<file path="src/rtl/usb_utmi_pkg.sv">
// Shared UTMI transmit-side types.
package usb_utmi_pkg;

  typedef logic [7:0] bus8_t;

  typedef enum logic [1:0] {
    IDLE  = 2'd0,
    GRANT = 2'd1,
    GAP   = 2'd2
  } tx_arb_state_t;

endpackage

</file>
<file path="src/rtl/usb_rr_pick.sv">
// Combinational round-robin selector: first asserted request after i_last, wrapping.
module usb_rr_pick #(
  parameter  int N_REQ = 2,
  localparam int IW    = $clog2(N_REQ)
)(
  input  logic [N_REQ-1:0] i_req,
  input  logic [IW-1:0]    i_last,
  output logic [IW-1:0]    o_next,
  output logic             o_any
);

  int            w_sum;
  logic [IW-1:0] w_idx;
  logic          w_hit;

  // Modulo done by a single conditional subtract so a non-power-of-two
  // N_REQ can never produce an out-of-range index.
  always_comb begin
    o_next = i_last;
    w_hit  = 1'b0;
    w_sum  = 0;
    w_idx  = '0;
    for (int k = 1; k <= N_REQ; k++) begin
      w_sum = int'(i_last) + k;
      if (w_sum >= N_REQ) w_sum = w_sum - N_REQ;
      w_idx = IW'(w_sum);
      if (!w_hit && i_req[w_idx]) begin
        o_next = w_idx;
        w_hit  = 1'b1;
      end
    end
  end

  assign o_any = |i_req;

endmodule

</file>
<file path="src/rtl/usb_utmi_tx_arb.sv">
// UTMI transmit arbiter: round-robin packet grants with a programmable inter-packet gap.
module usb_utmi_tx_arb
  import usb_utmi_pkg::*;
#(
  parameter  int N_REQ      = 2,
  parameter  int IPG_CYCLES = 8,
  localparam int IW         = $clog2(N_REQ),
  localparam int CW         = $clog2(IPG_CYCLES + 1)
)(
  input  logic               clk,
  input  logic               rst,
  input  logic               suspend_m,
  input  logic [N_REQ-1:0]   req_valid,
  input  logic [N_REQ*8-1:0] req_data,
  output logic [N_REQ-1:0]   req_ready,
  output bus8_t              data_in,
  output logic               tx_valid,
  input  logic               tx_ready,
  output logic               busy,
  output logic [IW-1:0]      gnt_id
);

  tx_arb_state_t     r_state;
  logic [IW-1:0]     r_gnt_id;
  logic [CW-1:0]     r_gap_cnt;

  bus8_t [N_REQ-1:0] w_data;
  logic [IW-1:0]     w_pick;
  logic              w_any;
  logic              w_cur_vld;

  assign w_data    = req_data;
  assign w_cur_vld = req_valid[r_gnt_id];

  usb_rr_pick #(.N_REQ(N_REQ)) u_pick (
    .i_req  (req_valid),
    .i_last (r_gnt_id),
    .o_next (w_pick),
    .o_any  (w_any)
  );

  // gnt_id resets to the last index so requester 0 wins the first round.
  always_ff @(posedge clk or posedge rst) begin
    if (rst) begin
      r_state   <= IDLE;
      r_gnt_id  <= IW'(N_REQ - 1);
      r_gap_cnt <= '0;
    end else begin
      case (r_state)
        IDLE: if (suspend_m && w_any) begin
          r_gnt_id <= w_pick;
          r_state  <= GRANT;
        end
        GRANT: if (!w_cur_vld) begin
          r_state   <= GAP;
          r_gap_cnt <= CW'(IPG_CYCLES - 1);
        end
        GAP: begin
          if (r_gap_cnt == '0) r_state <= IDLE;
          else                 r_gap_cnt <= r_gap_cnt - CW'(1);
        end
        default: r_state <= IDLE;
      endcase
    end
  end

  // Outputs decode straight from state, so an async reset kills tx_valid at once.
  always_comb begin
    tx_valid  = 1'b0;
    data_in   = '0;
    req_ready = '0;
    if (r_state == GRANT) begin
      tx_valid            = w_cur_vld;
      data_in             = w_data[r_gnt_id];
      req_ready[r_gnt_id] = tx_ready;
    end
  end

  assign busy   = (r_state != IDLE);
  assign gnt_id = r_gnt_id;

endmodule

</file>
<file path="config.mk">
export PLATFORM = asap7
export DESIGN_NAME = usb_utmi_tx_arb
export DESIGN_NICKNAME = d
export VERILOG_FILES = /design/src/rtl/usb_utmi_pkg.sv /design/src/rtl/usb_rr_pick.sv /design/src/rtl/usb_utmi_tx_arb.sv
export SDC_FILE = /design/constraint.sdc
export NUM_CORES = 1
export LEC_CHECK = 0
export BUFFER_PORTS_ARGS = -buffer_cell BUFx3_ASAP7_75t_R
export CELL_PAD_IN_SITES_DETAIL_PLACEMENT = 0
export CELL_PAD_IN_SITES_GLOBAL_PLACEMENT = 1
export CORE_MARGIN = 2
export CORE_UTILIZATION = 30
export CORNER = TC
export DETAILED_ROUTE_END_ITERATION = 10
export HOLD_SLACK_MARGIN = 15.0
export PLACE_DENSITY = 0.77
export SYNTH_ARGS = -nofsm -noshare
export SYNTH_HDL_FRONTEND = slang
export SYNTH_HIERARCHICAL = 1
export SYNTH_MINIMUM_KEEP_SIZE = 0
export SYNTH_SLANG_ARGS = --single-unit
</file>
<file path="constraint.sdc">
# times in ps, capacitances in fF
create_clock -name clk -period 192 [get_ports clk]
set_input_delay 38.4 -clock clk [delete_from_list [all_inputs] [get_ports clk]]
set_output_delay 38.4 -clock clk [all_outputs]
set_load 0.5 [all_outputs]
</file>
---- Word level (Yosys, flattened, before mapping) ----
Index checks and enable logic that the tools add are counted.
cells by class
  $add $sub $neg .......................... 5
  order comparisons ....................... 6
  eq/ne operators ......................... 6
  muxes and demuxes ....................... 25
  bitwise logic cells ..................... 1
  reductions and logical operators ........ 13
operators by type and width
  operator                                                     number
  two-way mux 8 bit                                            3
  two-way mux 1 bit                                            13
  AND reduction 3 bit                                          3
  two-way mux 2 bit                                            4
  two-way mux 4 bit                                            2
  != test 2 bit (second input constant)                        4
  one-hot mux 4 bit (2 select lines)                           1
  less-than comparator 1 x 2 -> 1 bit (second input constant)  3
  one-hot mux 2 bit (3 select lines)                           1
  nonzero test 2 bit                                           3
  zero test 4 bit                                              1
  subtractor 4 x 1 -> 4 bit (second input constant)            1
  adder 1 x 2 -> 3 bit (second input constant)                 1
  >= comparator 3 x 2 -> 1 bit (second input constant)         1
  logical AND 1 bit                                            3
  adder 1 x 1 -> 2 bit (second input constant)                 1
  bitwise AND 2 bit                                            1
  == test 2 x 1 -> 1 bit (second input constant)               1
  == test 2 bit (second input constant)                        1
  >= comparator 2 bit (second input constant)                  1
  zero test 2 bit                                              1
  OR reduction 2 bit                                           1
  subtractor 1 bit (second input constant)                     2
  demux 1 bit (select 1 bit)                                   1
  2 further kinds                                              2
word-level totals
  bits in registers ....................... 7
  bits of input ports ..................... 22
  output and inout port bits .............. 13
  logic and storage cells ................. 59

---- Longest topological paths before layout ----
Gate-level depths: netlist (run 1).
  depth after elaboration ................. 10
  gate-level depth with buffers ........... 9
  depth with buffers taken out ............ 7

---- Modules after synthesis ----
The synthesis (run 1) kept the hierarchy.
modules (own cells, without submodules)
  module           times used  cells an instance  area an instance (µm²)  sequential area each (µm²)
  usb_utmi_tx_arb  1           72                 8.325                   2.654
  usb_rr_pick      1           4                  0.350                   0.000

---- Worst setup path after synthesis (run 1) ----
No wires, ideal clock.
  path kind ............................... register -> output
  from .................................... register r_state[0]
  to ...................................... output data_in[0]
  arrival time ............................ 174.6 ps
  data required time ...................... 153.6 ps
  slack ................................... -21.0 ps
  cell stages (with the launch flop) ...... 5
  buffers on the path ..................... 1
  path through ............................ DFFASRHQNx1 INVx1 AND2x2 BUFx2 AND2x2
between the ends
  word-level cells in the longest chain between the ends .. 2
RTL lines
  what                    line                   source
  start, declared         usb_utmi_tx_arb.sv:23  tx_arb_state_t r_state;
  start signal, assigned  usb_utmi_tx_arb.sv:45  r_state <= IDLE;
  start signal, assigned  usb_utmi_tx_arb.sv:52  r_state <= GRANT;
  start signal, assigned  usb_utmi_tx_arb.sv:55  r_state <= GAP;
  == test 2 x 1 -> 1 bit  usb_utmi_tx_arb.sv:72  if (r_state == GRANT) begin
  two-way mux 8 bit       usb_utmi_tx_arb.sv:72
  end, declared           usb_utmi_tx_arb.sv:16  output bus8_t data_in,
Every way passes these cells.

---- Final worst setup path (run 1) ----
  from .................................... register r_gnt_id, in the netlist gnt_id
  to ...................................... output data_in[5]
between the ends
  word-level cells in the longest chain between the ends .. 3
RTL lines
  what                                                   line                   source
  start, declared                                        usb_utmi_tx_arb.sv:24  logic [IW-1:0] r_gnt_id;
  start signal, assigned                                 usb_utmi_tx_arb.sv:46  r_gnt_id <= IW'(N_REQ - 1);
  start signal, assigned                                 usb_utmi_tx_arb.sv:51  r_gnt_id <= w_pick;
  two-way mux 8 bit (not written as such) (2 in series)  usb_utmi_tx_arb.sv:74  data_in = w_data[r_gnt_id];
  two-way mux 8 bit                                      usb_utmi_tx_arb.sv:72
Every way passes these cells. The select of a mux whose other input is x is not followed.

==> results of run 1 <==
[through the flow]
stage	power (W)	instances	util
after floorplan	0.000291	82	-
after global placement	0.000380	160	0.519
after detailed placement	0.000383	160	0.519
after CTS	0.000429	168	0.540
after global routing	0.000458	170	0.549
final	0.000437	170	0.549
[worst max-delay path: stages (launching register included)]
cell and delay, ps:
DFFASRHQNx1_ASAP7_75t_R 64, BUFx6f_ASAP7_75t_R 28, AND2x2_ASAP7_75t_R 22, AO21x1_ASAP7_75t_R 23, AND2x4_ASAP7_75t_R 20, BUFx3_ASAP7_75t_R 16
[worst max path at each step]
| stage | slack, ps | to | cells after the start | startpoint |
|---|---|---|---|---|
| 6_report | -56 | data_in[5] | 5 | gnt_id$_DFFE_PP1P_ |
| 5_1_grt | -63 | tx_valid | 5 | gnt_id$_DFFE_PP1P_ |
| 4_1_cts | -57 | data_in[5] | 5 | gnt_id$_DFFE_PP1P_ |
| 3_5_place_dp | -15 | gnt_id$_DFFE_PP1P_ | 9 | gnt_id$_DFFE_PP1P_ |
| 3_3_place_gp | -13 | data_in[5] | 5 | gnt_id$_DFFE_PP1P_ |
| 2_1_floorplan | -4 | gnt_id$_DFFE_PP1P_ | 9 | gnt_id$_DFFE_PP1P_ |
[power breakdown]
| group | switching, W | internal, W | total [W] |
|---|---|---|---|
| sequential | 0.0000117 | 0.0000659 | 0.0000775 |
| clock | 0.0000163 | 0.0000210 | 0.0000372 |
| combinational | 0.000134 | 0.000188 | 0.000322 |
| total | 0.000162 | 0.000275 | 0.000437 |
[repair_timing]
item,CTS,global route
setup endpoints to repair,19,20
resized for setup,0,1
setup buffers,4,1
pin swaps,1,2
hold endpoints to repair,6,0
hold buffers,1,0
gates cloned,0,1
[state kept, by name, indices dropped and copies added, names as in the netlist]
signal	flops
r_state	2
r_gap_cnt	4
gnt_id	1
[cell type report]
type                    instances  share of cell area
clock buffers                   4              0.0196
inverters                       9              0.0323
multi-input cells              56               0.377
flip-flops and latches          7               0.178
well taps                      38              0.0744
tie cells                       7              0.0205
repair buffers                 49               0.298
[metal layers]
layer | up-vias | global-route usage | wire [um]
M7 | - | 0 | 0
M1 | 351 | - | -
M6 | 0 | 0 | 0
M2 | 411 | 0.0702 | 97
M3 | 44 | 0.0564 | 103
M4 | 25 | 0.0134 | 16
M5 | 0 | 0.0360 | 33
[cells by family after synthesis]
group,Yosys count,synth area share
AOI/OAI and AO/OA,17,0.210
buffers and inverters,13,0.0924
DFF,7,0.306
other,1,0.00504
and+or+nand+nor,38,0.387
[layout by cell type (no fill, tap or decap), types with 2 or more instances in the layout]
cell / Yosys / layout
AND4x1_ASAP7_75t_R: 2 / 2
AND2x2_ASAP7_75t_R: 21 / 16
OR3x1_ASAP7_75t_R: 2 / 2
NAND2x1_ASAP7_75t_R: 5 / 5
BUFx6f_ASAP7_75t_R: 1 / 3
AOI211x1_ASAP7_75t_R: 2 / 2
AND3x1_ASAP7_75t_R: 6 / 6
BUFx2_ASAP7_75t_R: 3 / 5
TIEHIx1_ASAP7_75t_R: 1 / 7
OA21x2_ASAP7_75t_R: 2 / 2
AO21x1_ASAP7_75t_R: 9 / 9
DFFASRHQNx1_ASAP7_75t_R: 7 / 7
INVx1_ASAP7_75t_R: 7 / 6
AND2x4_ASAP7_75t_R: 0 / 6
BUFx3_ASAP7_75t_R: 0 / 45
==> results.rst, run 1 <==
.. list-table::
   :header-rows: 1

   * - Metric
     - Value
   * - Area after DPL
     - 14.1 um2
   * - Top cells by area, synth
     - DFFASRHQNx1_ASAP7_75t_R (31%), AND2x2_ASAP7_75t_R (21%), AO21x1_ASAP7_75t_R (9.1%)
   * - Buffer levels on the longest clock path
     - 2
   * - Area of the die
     - between 80 and 90 um2
   * - Clock buffers created by TritonCTS
     - 3
   * - Combined area of the multi-input logic cells
     - around 5.6 um2
   * - Boundary Pins
     - 35
   * - # nets final
     - 155
   * - Count of pins over their slew limit
     - 0
   * - Post-Synthesis Mean Instance Area
     - roughly 0.11 um2
   * - CTS Root Buffer Type
     - BUFx2_ASAP7_75t_R
   * - Min-Delay Path Class
     - in -> async
   * - Maximum resistive drop on vdd
     - ~12 mV
   * - Largest fanout on the critical path
     - 10
   * - Iteration-0 DRC count of the detailed router
     - 25
   * - Most numerous cell types in the synthesized netlist
     - AND2x2_ASAP7_75t_R (21), AO21x1_ASAP7_75t_R (9), DFFASRHQNx1_ASAP7_75t_R (7), INVx1_ASAP7_75t_R (7), AND3x1_ASAP7_75t_R (6)
   * - Period utilisation layout
     - 1.29
   * - Largest net degree at the start of global routing
     - 13
   * - Upper clock frequency limit
     - 4020 MHz
   * - Count of final hold-check violations
     - 0
   * - Worst Reg2Reg Path Length in Cells
     - 9
   * - Die Y-Extent
     - 9.38 um
   * - CTS HTree Levels
     - 1
   * - Gp weighted congestion
     - roughly 0.47
   * - Setup repair after global routing missed its margin
     - yes
   * - GRT Resource Usage Total
     - 0.0352
   * - Share of flip-flops with an asynchronous set or reset
     - 1.00
   * - Ratio of total power to cell area
     - between 20000 and 30000 nW/um2
   * - Worst slack at placement
     - -14.7 ps
   * - Worst r2r src
     - gnt_id$_DFFE_PP1P_
   * - DR pass1 iterations
     - 2
   * - Summed instance area of the synthesized netlist
     - 8.68 um2
   * - Static Leakage
     - 13.9 nW
   * - Critical register-to-register path endpoint
     - gnt_id$_DFFE_PP1P_
   * - Prevailing post-synth register cell
     - DFFASRHQNx1_ASAP7_75t_R
   * - Grt total ovfl
     - 0
   * - Post-synthesis register bit count
     - 7
   * - Clock sink total
     - 7
   * - Syn-to-layout area delta
     - 71.8%
   * - Half-perimeter wire length after detailed placement
     - about 210 um
   * - # DRC
     - 0
   * - Post-route standard cell area excluding fillers
     - about 15 um2
   * - Clock insertion delay at the later pin of the skew report
     - between 30 and 40 ps
   * - Reported max-cap violation count
     - 0
   * - Antenna Violating Nets Remaining
     - 0
   * - PortBufs
     - 34
   * - Sequential-to-total area share from yosys stat
     - 0.306
   * - Total Negative Setup Slacks
     - -651 ps
   * - Reg2Reg Setup Slack
     - -16 ps
   * - Number of instances in the synthesized netlist
     - 76
   * - Top cell type's share of synthesized area
     - 0.306
   * - Top cell type by total area after synthesis
     - DFFASRHQNx1_ASAP7_75t_R
   * - Fraction of final layout cells with drive strength greater than 1
     - 0.621
   * - Layout Skew
     - ~1.8 ps
   * - Arrival time at the worst endpoint
     - about 210 ps
   * - Wire length of the first global-routing pass
     - 390 um
   * - Vias in the first global route
     - just over 800
   * - Critical path required time
     - around 150 ps
   * - Post-layout minimum cycle time
     - 248 ps
   * - Average wire per cell in the routed design
     - 1.48 um
   * - Result of the run
     - finished, violations left
   * - Most frequent cell after synthesis
     - AND2x2_ASAP7_75t_R
   * - Setup slack of the critical path after layout
     - -56.5 ps
   * - Worst Tran Pin Value
     - about 65 ps
   * - Register clock-pin slew on the reported worst setup and hold paths
     - roughly 15 ps
   * - Initial standard-cell utilization of the core
     - 0.320
   * - Worst Hold Margin
     - between 20 and 30 ps
   * - Failing checks
     - negative setup slack
   * - Vias per std cell
     - 4.89
   * - Register Area
     - roughly 2.7 um2
   * - Total via count after detailed routing
     - between 800 and 900
   * - Standard-cell row count
     - 19
   * - Floorplan Core Area
     - around 27 um2
   * - Synth Warn #
     - 33
   * - Setup violations, final
     - 19
   * - Critical Path Sink Type
     - output port
   * - TritonCTS clock tree
     - done
   * - Total wire length
     - around 250 um
   * - Number of filler instances in the final layout
     - 170
   * - Type of element launching the critical path
     - flip-flop
   * - Number of distinct library cells after synthesis
     - 21
   * - Ant. Diodes
     - 0
   * - Die Wd
     - 9.38 um
   * - Slew HR
     - 0.797
   * - Critical path class
     - reg -> out
No activity file was read; power rests on OpenSTA's default activity.
==> inputs of run 2 (changes only) <==
- CELL_PAD_IN_SITES_GLOBAL_PLACEMENT: 1 -> 2
- CORE_UTILIZATION: 30 -> 23
- PLACE_DENSITY: 0.77 -> 0.76
==> results.rst, run 2 (synthesized netlist as in run 1, its figures left out) <==
.. list-table::
   :header-rows: 1

   * - Metric
     - Value
   * - Area of the die
     - about 100 um2
   * - # DRC
     - 0
   * - Setup repair after global routing missed its margin
     - yes
   * - Antenna Violating Nets Remaining
     - 0
   * - Commonest non-fill, non-tap cell in the layout
     - BUFx3_ASAP7_75t_R
   * - Total wire length
     - around 260 um
   * - Setup violations, final
     - 20
   * - Vias per std cell
     - about 4.6
   * - Top library cells by usage in the layout, fill and taps aside
     - BUFx3_ASAP7_75t_R (37), AND2x2_ASAP7_75t_R (12), AND2x4_ASAP7_75t_R (10), AO21x1_ASAP7_75t_R (9), BUFx6f_ASAP7_75t_R (8)
   * - Initial standard-cell utilization of the core
     - 0.241
   * - Maximum resistive drop on vdd
     - about 5.5 mV
   * - Count of buffering cells on the critical path with inverters included
     - 2
   * - Cell family contributing the most delay on the critical path
     - flip-flops
   * - CTS HTree Levels
     - 1
   * - Number of flip-flops under the largest register name
     - 4
   * - CTS Root Buffer Type
     - BUFx2_ASAP7_75t_R
   * - Routed length on M3
     - between 100 and 150 um
   * - Min-Delay Path Class
     - in -> async
   * - Gp weighted congestion
     - approximately 0.51
   * - Reported net switching power
     - between 0.00015 and 0.0002 W
   * - DR pass1 iterations
     - 2
   * - Detail Route M4 WL
     - between 20 and 30 um
   * - M2 Wirelength
     - 125 um
   * - Period utilisation layout
     - 1.32
   * - Internal cell power
     - about 0.00028 W
   * - Vias in the first global route
     - around 800
   * - Wire length of the first global-routing pass
     - just over 400 um
   * - Ordered list of cells on the worst path
     - BUFx6f > AND2x4 > AO21x1 > AND2x4 > BUFx6f
   * - GRT Resource Usage Total
     - 0.0322
   * - Iteration-0 DRC count of the detailed router
     - 10
   * - Worst Tran Pin Value
     - between 60 and 70 ps
   * - Boundary Pins
     - 35
   * - Critical-path cell with the highest stage delay
     - DFFASRHQNx1_ASAP7_75t_R
   * - Total via count after detailed routing
     - 796
   * - Count of final hold-check violations
     - 0
   * - Reported max-cap violation count
     - 0
   * - Type of element launching the critical path
     - flip-flop
   * - # nets final
     - approximately 150
   * - Net switching share of the total power
     - 0.378
   * - TritonCTS clock tree
     - done
   * - Setup slack of the critical path after layout
     - -61.1 ps
   * - Standard-cell row count
     - 22
   * - Average wire per cell in the routed design
     - between 1.5 and 2 um
   * - Critical Path Sink Type
     - output port
   * - Die Wd
     - just over 10 um
   * - Post-layout minimum cycle time
     - between 200 and 300 ps
   * - Clock sink total
     - 7
   * - Critical path class
     - reg -> out
   * - Arrival time at the worst endpoint
     - approximately 210 ps
   * - Worst r2r src
     - gnt_id$_DFFE_PP1P_
   * - Result of the run
     - finished, violations left
   * - Half-perimeter wire length after detailed placement
     - 216 um
   * - Combinational power share
     - 0.744
   * - Clock buffers created by TritonCTS
     - 3
   * - Upper clock frequency limit
     - around 4000 MHz
   * - Sequential cell fraction of total power
     - 0.176
   * - Slew HR
     - 0.801
   * - Static Leakage
     - ~15 nW
   * - Clock insertion delay at the later pin of the skew report
     - approximately 37 ps
   * - Worst slack at placement
     - -21.6 ps
   * - Syn-to-layout area delta
     - 77.8%
   * - Floorplan Core Area
     - 35.9 um2
   * - Failing checks
     - negative setup slack
   * - Worst Reg2Reg Path Length in Cells
     - 6
   * - Fraction of final layout cells with drive strength greater than 1
     - 0.620
   * - Die Y-Extent
     - roughly 10 um
   * - Largest net degree at the start of global routing
     - 14
   * - Largest fanout on the critical path
     - 5
   * - Critical path required time
     - approximately 150 ps
   * - Ratio of total power to cell area
     - 29100 nW/um2
   * - Register containing the most flip-flops in the final layout
     - r_gap_cnt
   * - Crit-path max cell delay
     - 70 ps
   * - Clock power share
     - 0.080
   * - Core Util, Final
     - 0.429
   * - Grt total ovfl
     - 0
   * - Ant. Diodes
     - 0
   * - Critical register-to-register path endpoint
     - r_gap_cnt[2]$_DFFE_PP0P_
   * - Reg2Reg Setup Slack
     - -34 ps
   * - Register clock-pin slew on the reported worst setup and hold paths
     - around 15 ps
   * - Buffer levels on the longest clock path
     - 2
   * - Count of pins over their slew limit
     - 0
   * - PortBufs
     - 34
   * - Layout Skew
     - around 2.1 ps
run 2: cell types whose count changed in the layout (fill, tap and decap cells not counted), sizes merged:
| cell | before | now |
|---|---|---|
| BUF | 53 | 50 |
run 2: cell type report:
type	count	area, um2
clock buffers	4	0.292
fillers	203	20.5
inverters	9	0.510
multi-input cells	56	5.90
flip-flops and latches	7	2.65
well taps	44	1.28
tie cells	7	0.306
repair buffers	46	4.48
run 2: metrics by stage:
step                      setup TNS (ps)  hold slack, ps  cells  total power (W)  area (um2)
after floorplan                    -31.5            32.6     82         0.000291        9.48
after global routing                -933            28.8    173         0.000469        15.4
after CTS                           -810            27.5    173         0.000453        15.4
after global placement              -163            52.1    163         0.000370        14.0
after detailed placement            -198            52.0    163         0.000371        14.0
final                               -796            28.1    173         0.000449        15.4
run 2: routing by layer:
metal | vias to the layer above | GRT usage | share of wire
M4 | 7 | 0.0173 | 0.11
M1 | 345 | - | -
M6 | 0 | 0 | 0
M7 | - | 0 | 0
M3 | 39 | 0.0537 | 0.39
M2 | 405 | 0.0774 | 0.47
M5 | 0 | 0.00954 | 0.027
run 2: worst register-to-register path, stage delays in order, from the launching register on:
cell and delay, ps:
DFFASRHQNx1_ASAP7_75t_R 68, BUFx6f_ASAP7_75t_R 28, INVx6_ASAP7_75t_R 15, AO21x2_ASAP7_75t_R 28, BUFx3_ASAP7_75t_R 20, OA21x2_ASAP7_75t_R 31
OAI22x1_ASAP7_75t_R 17
run 2: repair_timing:
action	CTS	global route
setup buffers	3	0
hold buffers	1	0
pin swaps	8	0
cloned	2	0
endpoints found under the setup margin	18	20
hold endpoints to repair	6	0
gates resized for setup	13	0
run 2: worst max path at each step:
stage / startpoint / slack (ps) / to / depth (start not counted)
after global routing: gnt_id$_DFFE_PP1P_ / -69 / data_in[4] / 5
after detailed placement: gnt_id$_DFFE_PP1P_ / -22 / r_gap_cnt[2]$_DFFE_PP0P_ / 5
after floorplan: gnt_id$_DFFE_PP1P_ / -4 / gnt_id$_DFFE_PP1P_ / 9
after global placement: gnt_id$_DFFE_PP1P_ / -18 / tx_valid / 5
final: gnt_id$_DFFE_PP1P_ / -61 / data_in[1] / 5
after CTS: gnt_id$_DFFE_PP1P_ / -62 / data_in[0] / 5
run 2: power groups by stage:
| stage | Clock (W) | Sequential [W] | Combinational, W |
|---|---|---|---|
| after floorplan | 0 | 0.0000851 | 0.000206 |
| after global placement | 0 | 0.0000782 | 0.000292 |
| after detailed placement | 0 | 0.0000783 | 0.000293 |
| after CTS | 0.0000364 | 0.0000794 | 0.000338 |
| after global routing | 0.0000381 | 0.0000807 | 0.000351 |
| final | 0.0000359 | 0.0000791 | 0.000334 |
==> inputs of run 3 (changes only) <==
- REMOVE_ABC_BUFFERS: not set -> 1
==> results.rst, run 3 (synthesized netlist as in run 1, its figures left out) <==
.. list-table::
   :header-rows: 1

   * - Metric
     - Value
   * - Result of the run
     - finished, violations left
   * - Failing checks
     - negative setup slack
   * - Top library cells by usage in the layout, fill and taps aside
     - BUFx3_ASAP7_75t_R (43), AND2x2_ASAP7_75t_R (21), AO21x1_ASAP7_75t_R (9), DFFASRHQNx1_ASAP7_75t_R (7), TIEHIx1_ASAP7_75t_R (7)
   * - Clock buffers created by TritonCTS
     - 3
   * - Register Area
     - 2.65 um2
   * - Setup repair after global routing missed its margin
     - yes
   * - Period utilisation layout
     - 1.29
   * - CTS Root Buffer Type
     - BUFx2_ASAP7_75t_R
   * - Standard-cell row count
     - 22
   * - Wire length of the first global-routing pass
     - between 400 and 500 um
   * - Antenna Violating Nets Remaining
     - 0
   * - TritonCTS clock tree
     - done
   * - Internal cell power
     - between 0.0002 and 0.0003 W
   * - Gp weighted congestion
     - ~0.51
   * - Floorplan Core Area
     - between 30 and 40 um2
   * - Maximum resistive drop on vdd
     - ~5.8 mV
   * - Upper clock frequency limit
     - between 4000 and 5000 MHz
   * - Post-layout minimum cycle time
     - approximately 250 ps
   * - Total power consumption of the routed design
     - 0.000404 W
   * - Buffer levels on the longest clock path
     - 2
   * - Largest net degree at the start of global routing
     - 13
   * - Clock sink total
     - 7
   * - Clock insertion delay at the later pin of the skew report
     - ~37 ps
   * - Die Wd
     - approximately 10 um
   * - Total via count after detailed routing
     - 814
   * - # DRC
     - 0
   * - DR pass1 iterations
     - 2
   * - Setup slack of the critical path after layout
     - -56.6 ps
   * - Layout Skew
     - 1.96 ps
   * - PortBufs
     - 34
   * - Register clock-pin slew on the reported worst setup and hold paths
     - between 10 and 15 ps
   * - Commonest non-fill, non-tap cell in the layout
     - BUFx3_ASAP7_75t_R
   * - Fraction of final layout cells with drive strength greater than 1
     - 0.612
   * - Iteration-0 DRC count of the detailed router
     - 1
   * - Initial standard-cell utilization of the core
     - 0.241
   * - Reported max-cap violation count
     - 0
   * - Syn-to-layout area delta
     - 66.4%
   * - Vias in the first global route
     - slightly above 900
   * - Combinational power share
     - 0.719
   * - Boundary Pins
     - 35
   * - Crit-path max cell delay
     - between 50 and 60 ps
   * - Register containing the most flip-flops in the final layout
     - r_gap_cnt
   * - Worst slack at placement
     - -16.1 ps
   * - Core Util, Final
     - 0.402
   * - Sequential cell fraction of total power
     - 0.191
   * - Setup violations, final
     - 19
   * - Ordered list of cells on the worst path
     - BUFx6f > AND2x2 > AO21x2 > AND2x2 > BUFx3
   * - Critical-path cell with the highest stage delay
     - DFFASRHQNx1_ASAP7_75t_R
   * - Ant. Diodes
     - 0
   * - Type of element launching the critical path
     - flip-flop
   * - Net switching share of the total power
     - 0.373
   * - Post-route standard cell area excluding fillers
     - about 14 um2
   * - Critical path class
     - reg -> out
   * - Average wire per cell in the routed design
     - ~1.4 um
   * - Number of filler instances in the final layout
     - 206
   * - Count of pins over their slew limit
     - 0
   * - Half-perimeter wire length after detailed placement
     - approximately 210 um
   * - Critical Path Sink Type
     - output port
   * - Number of flip-flops under the largest register name
     - 4
   * - Critical path required time
     - approximately 150 ps
   * - Combined area of the multi-input logic cells
     - 5.32 um2
   * - Reported net switching power
     - around 0.00015 W
   * - Slew HR
     - 0.809
   * - Vias per std cell
     - approximately 4.7
   * - Clock power share
     - 0.090
   * - # nets final
     - around 150
   * - Die Y-Extent
     - between 10 and 15 um
   * - Area after DPL
     - between 10 and 15 um2
   * - GRT Resource Usage Total
     - 0.0330
   * - Largest fanout on the critical path
     - 11
   * - CTS HTree Levels
     - 1
   * - Count of final hold-check violations
     - 0
   * - Ratio of total power to cell area
     - ~28000 nW/um2
   * - Total wire length
     - about 250 um
   * - Static Leakage
     - ~13 nW
   * - Arrival time at the worst endpoint
     - around 210 ps
   * - Grt total ovfl
     - 0
   * - Worst Tran Pin Value
     - ~61 ps
   * - Min-Delay Path Class
     - in -> async
   * - Area of the die
     - roughly 100 um2
   * - Most repeated library cell on the critical path
     - AND2x2_ASAP7_75t_R
## run 3: cell types whose count changed in the layout (fill, tap and decap cells not counted), moves of 6 or more
cell and change:
AND2x4_ASAP7_75t_R -9, BUFx3_ASAP7_75t_R +6, AND2x2_ASAP7_75t_R +9, BUFx6f_ASAP7_75t_R -6
## run 3: final cells by class
class / instances / area share
inverter: 9 / 0.0313
timing repair buffer: 46 / 0.286
tap: 44 / 0.0889
multi-input combinational: 56 / 0.369
clock buffer: 4 / 0.0202
tie: 7 / 0.0212
sequential: 7 / 0.184
## run 3: through the flow
step / hold slack, ps / setup TNS, ps / cells
after floorplan: 32.6 / -190 / 78
after global placement: 52.2 / -125 / 165
after detailed placement: 51.8 / -147 / 165
after CTS: 26.5 / -639 / 173
after global routing: 25.7 / -785 / 173
final: 26.5 / -610 / 173
## run 3: layer usage
layer | track usage | wire length [um] | vias to the layer above
M5 | 0.0178 | 21 | 0
M4 | 0.0431 | 52 | 20
M7 | 0 | 0 | -
M1 | - | - | 345
M6 | 0 | 0 | 0
M3 | 0.0565 | 98 | 60
M2 | 0.0488 | 76 | 389
## run 3: worst max-delay path: cells and delay by family (launching register included)
family,cells,cell delay [ps]
compound gates,1,27
buf+inv,2,43
flops,1,60
simple gates,2,42
## run 3: final timing paths
path	start	to	slack, ps	depth (start not counted)
worst max-delay path	gnt_id$_DFFE_PP1P_	tx_valid	-57	5
worst min-delay path	rst	r_state[0]$_DFFE_PP0P_	26	3
worst max register to register	r_state[1]$_DFFE_PP0P_	r_gap_cnt[1]$_DFFE_PP0P_	-11	5
worst min register to register	r_gap_cnt[3]$_DFFE_PP0P_	r_gap_cnt[3]$_DFFE_PP0P_	56	1
max in group asynchronous	rst	gnt_id$_DFFE_PP1P_	128	3
min in group clk	req_valid[0]	gnt_id$_DFFE_PP1P_	40	5
## run 3: what timing repair did
item	in CTS	in global routing
endpoints found under the hold margin	6	0
cloned	1	0
endpoints found under the setup margin	19	20
resized for setup	2	0
pin swaps	1	0
setup buffers	2	0
hold buffers	1	0
## run 3: power by group through the flow
stage	sequential [W]	combinational (W)	clock [W]
5_1_grt	0.0000784	0.000309	0.0000395
4_1_cts	0.0000773	0.000296	0.0000369
6_report	0.0000771	0.000291	0.0000366
2_1_floorplan	0.0000951	0.000150	0
3_5_place_dp	0.0000761	0.000277	0
3_3_place_gp	0.0000758	0.000276	0
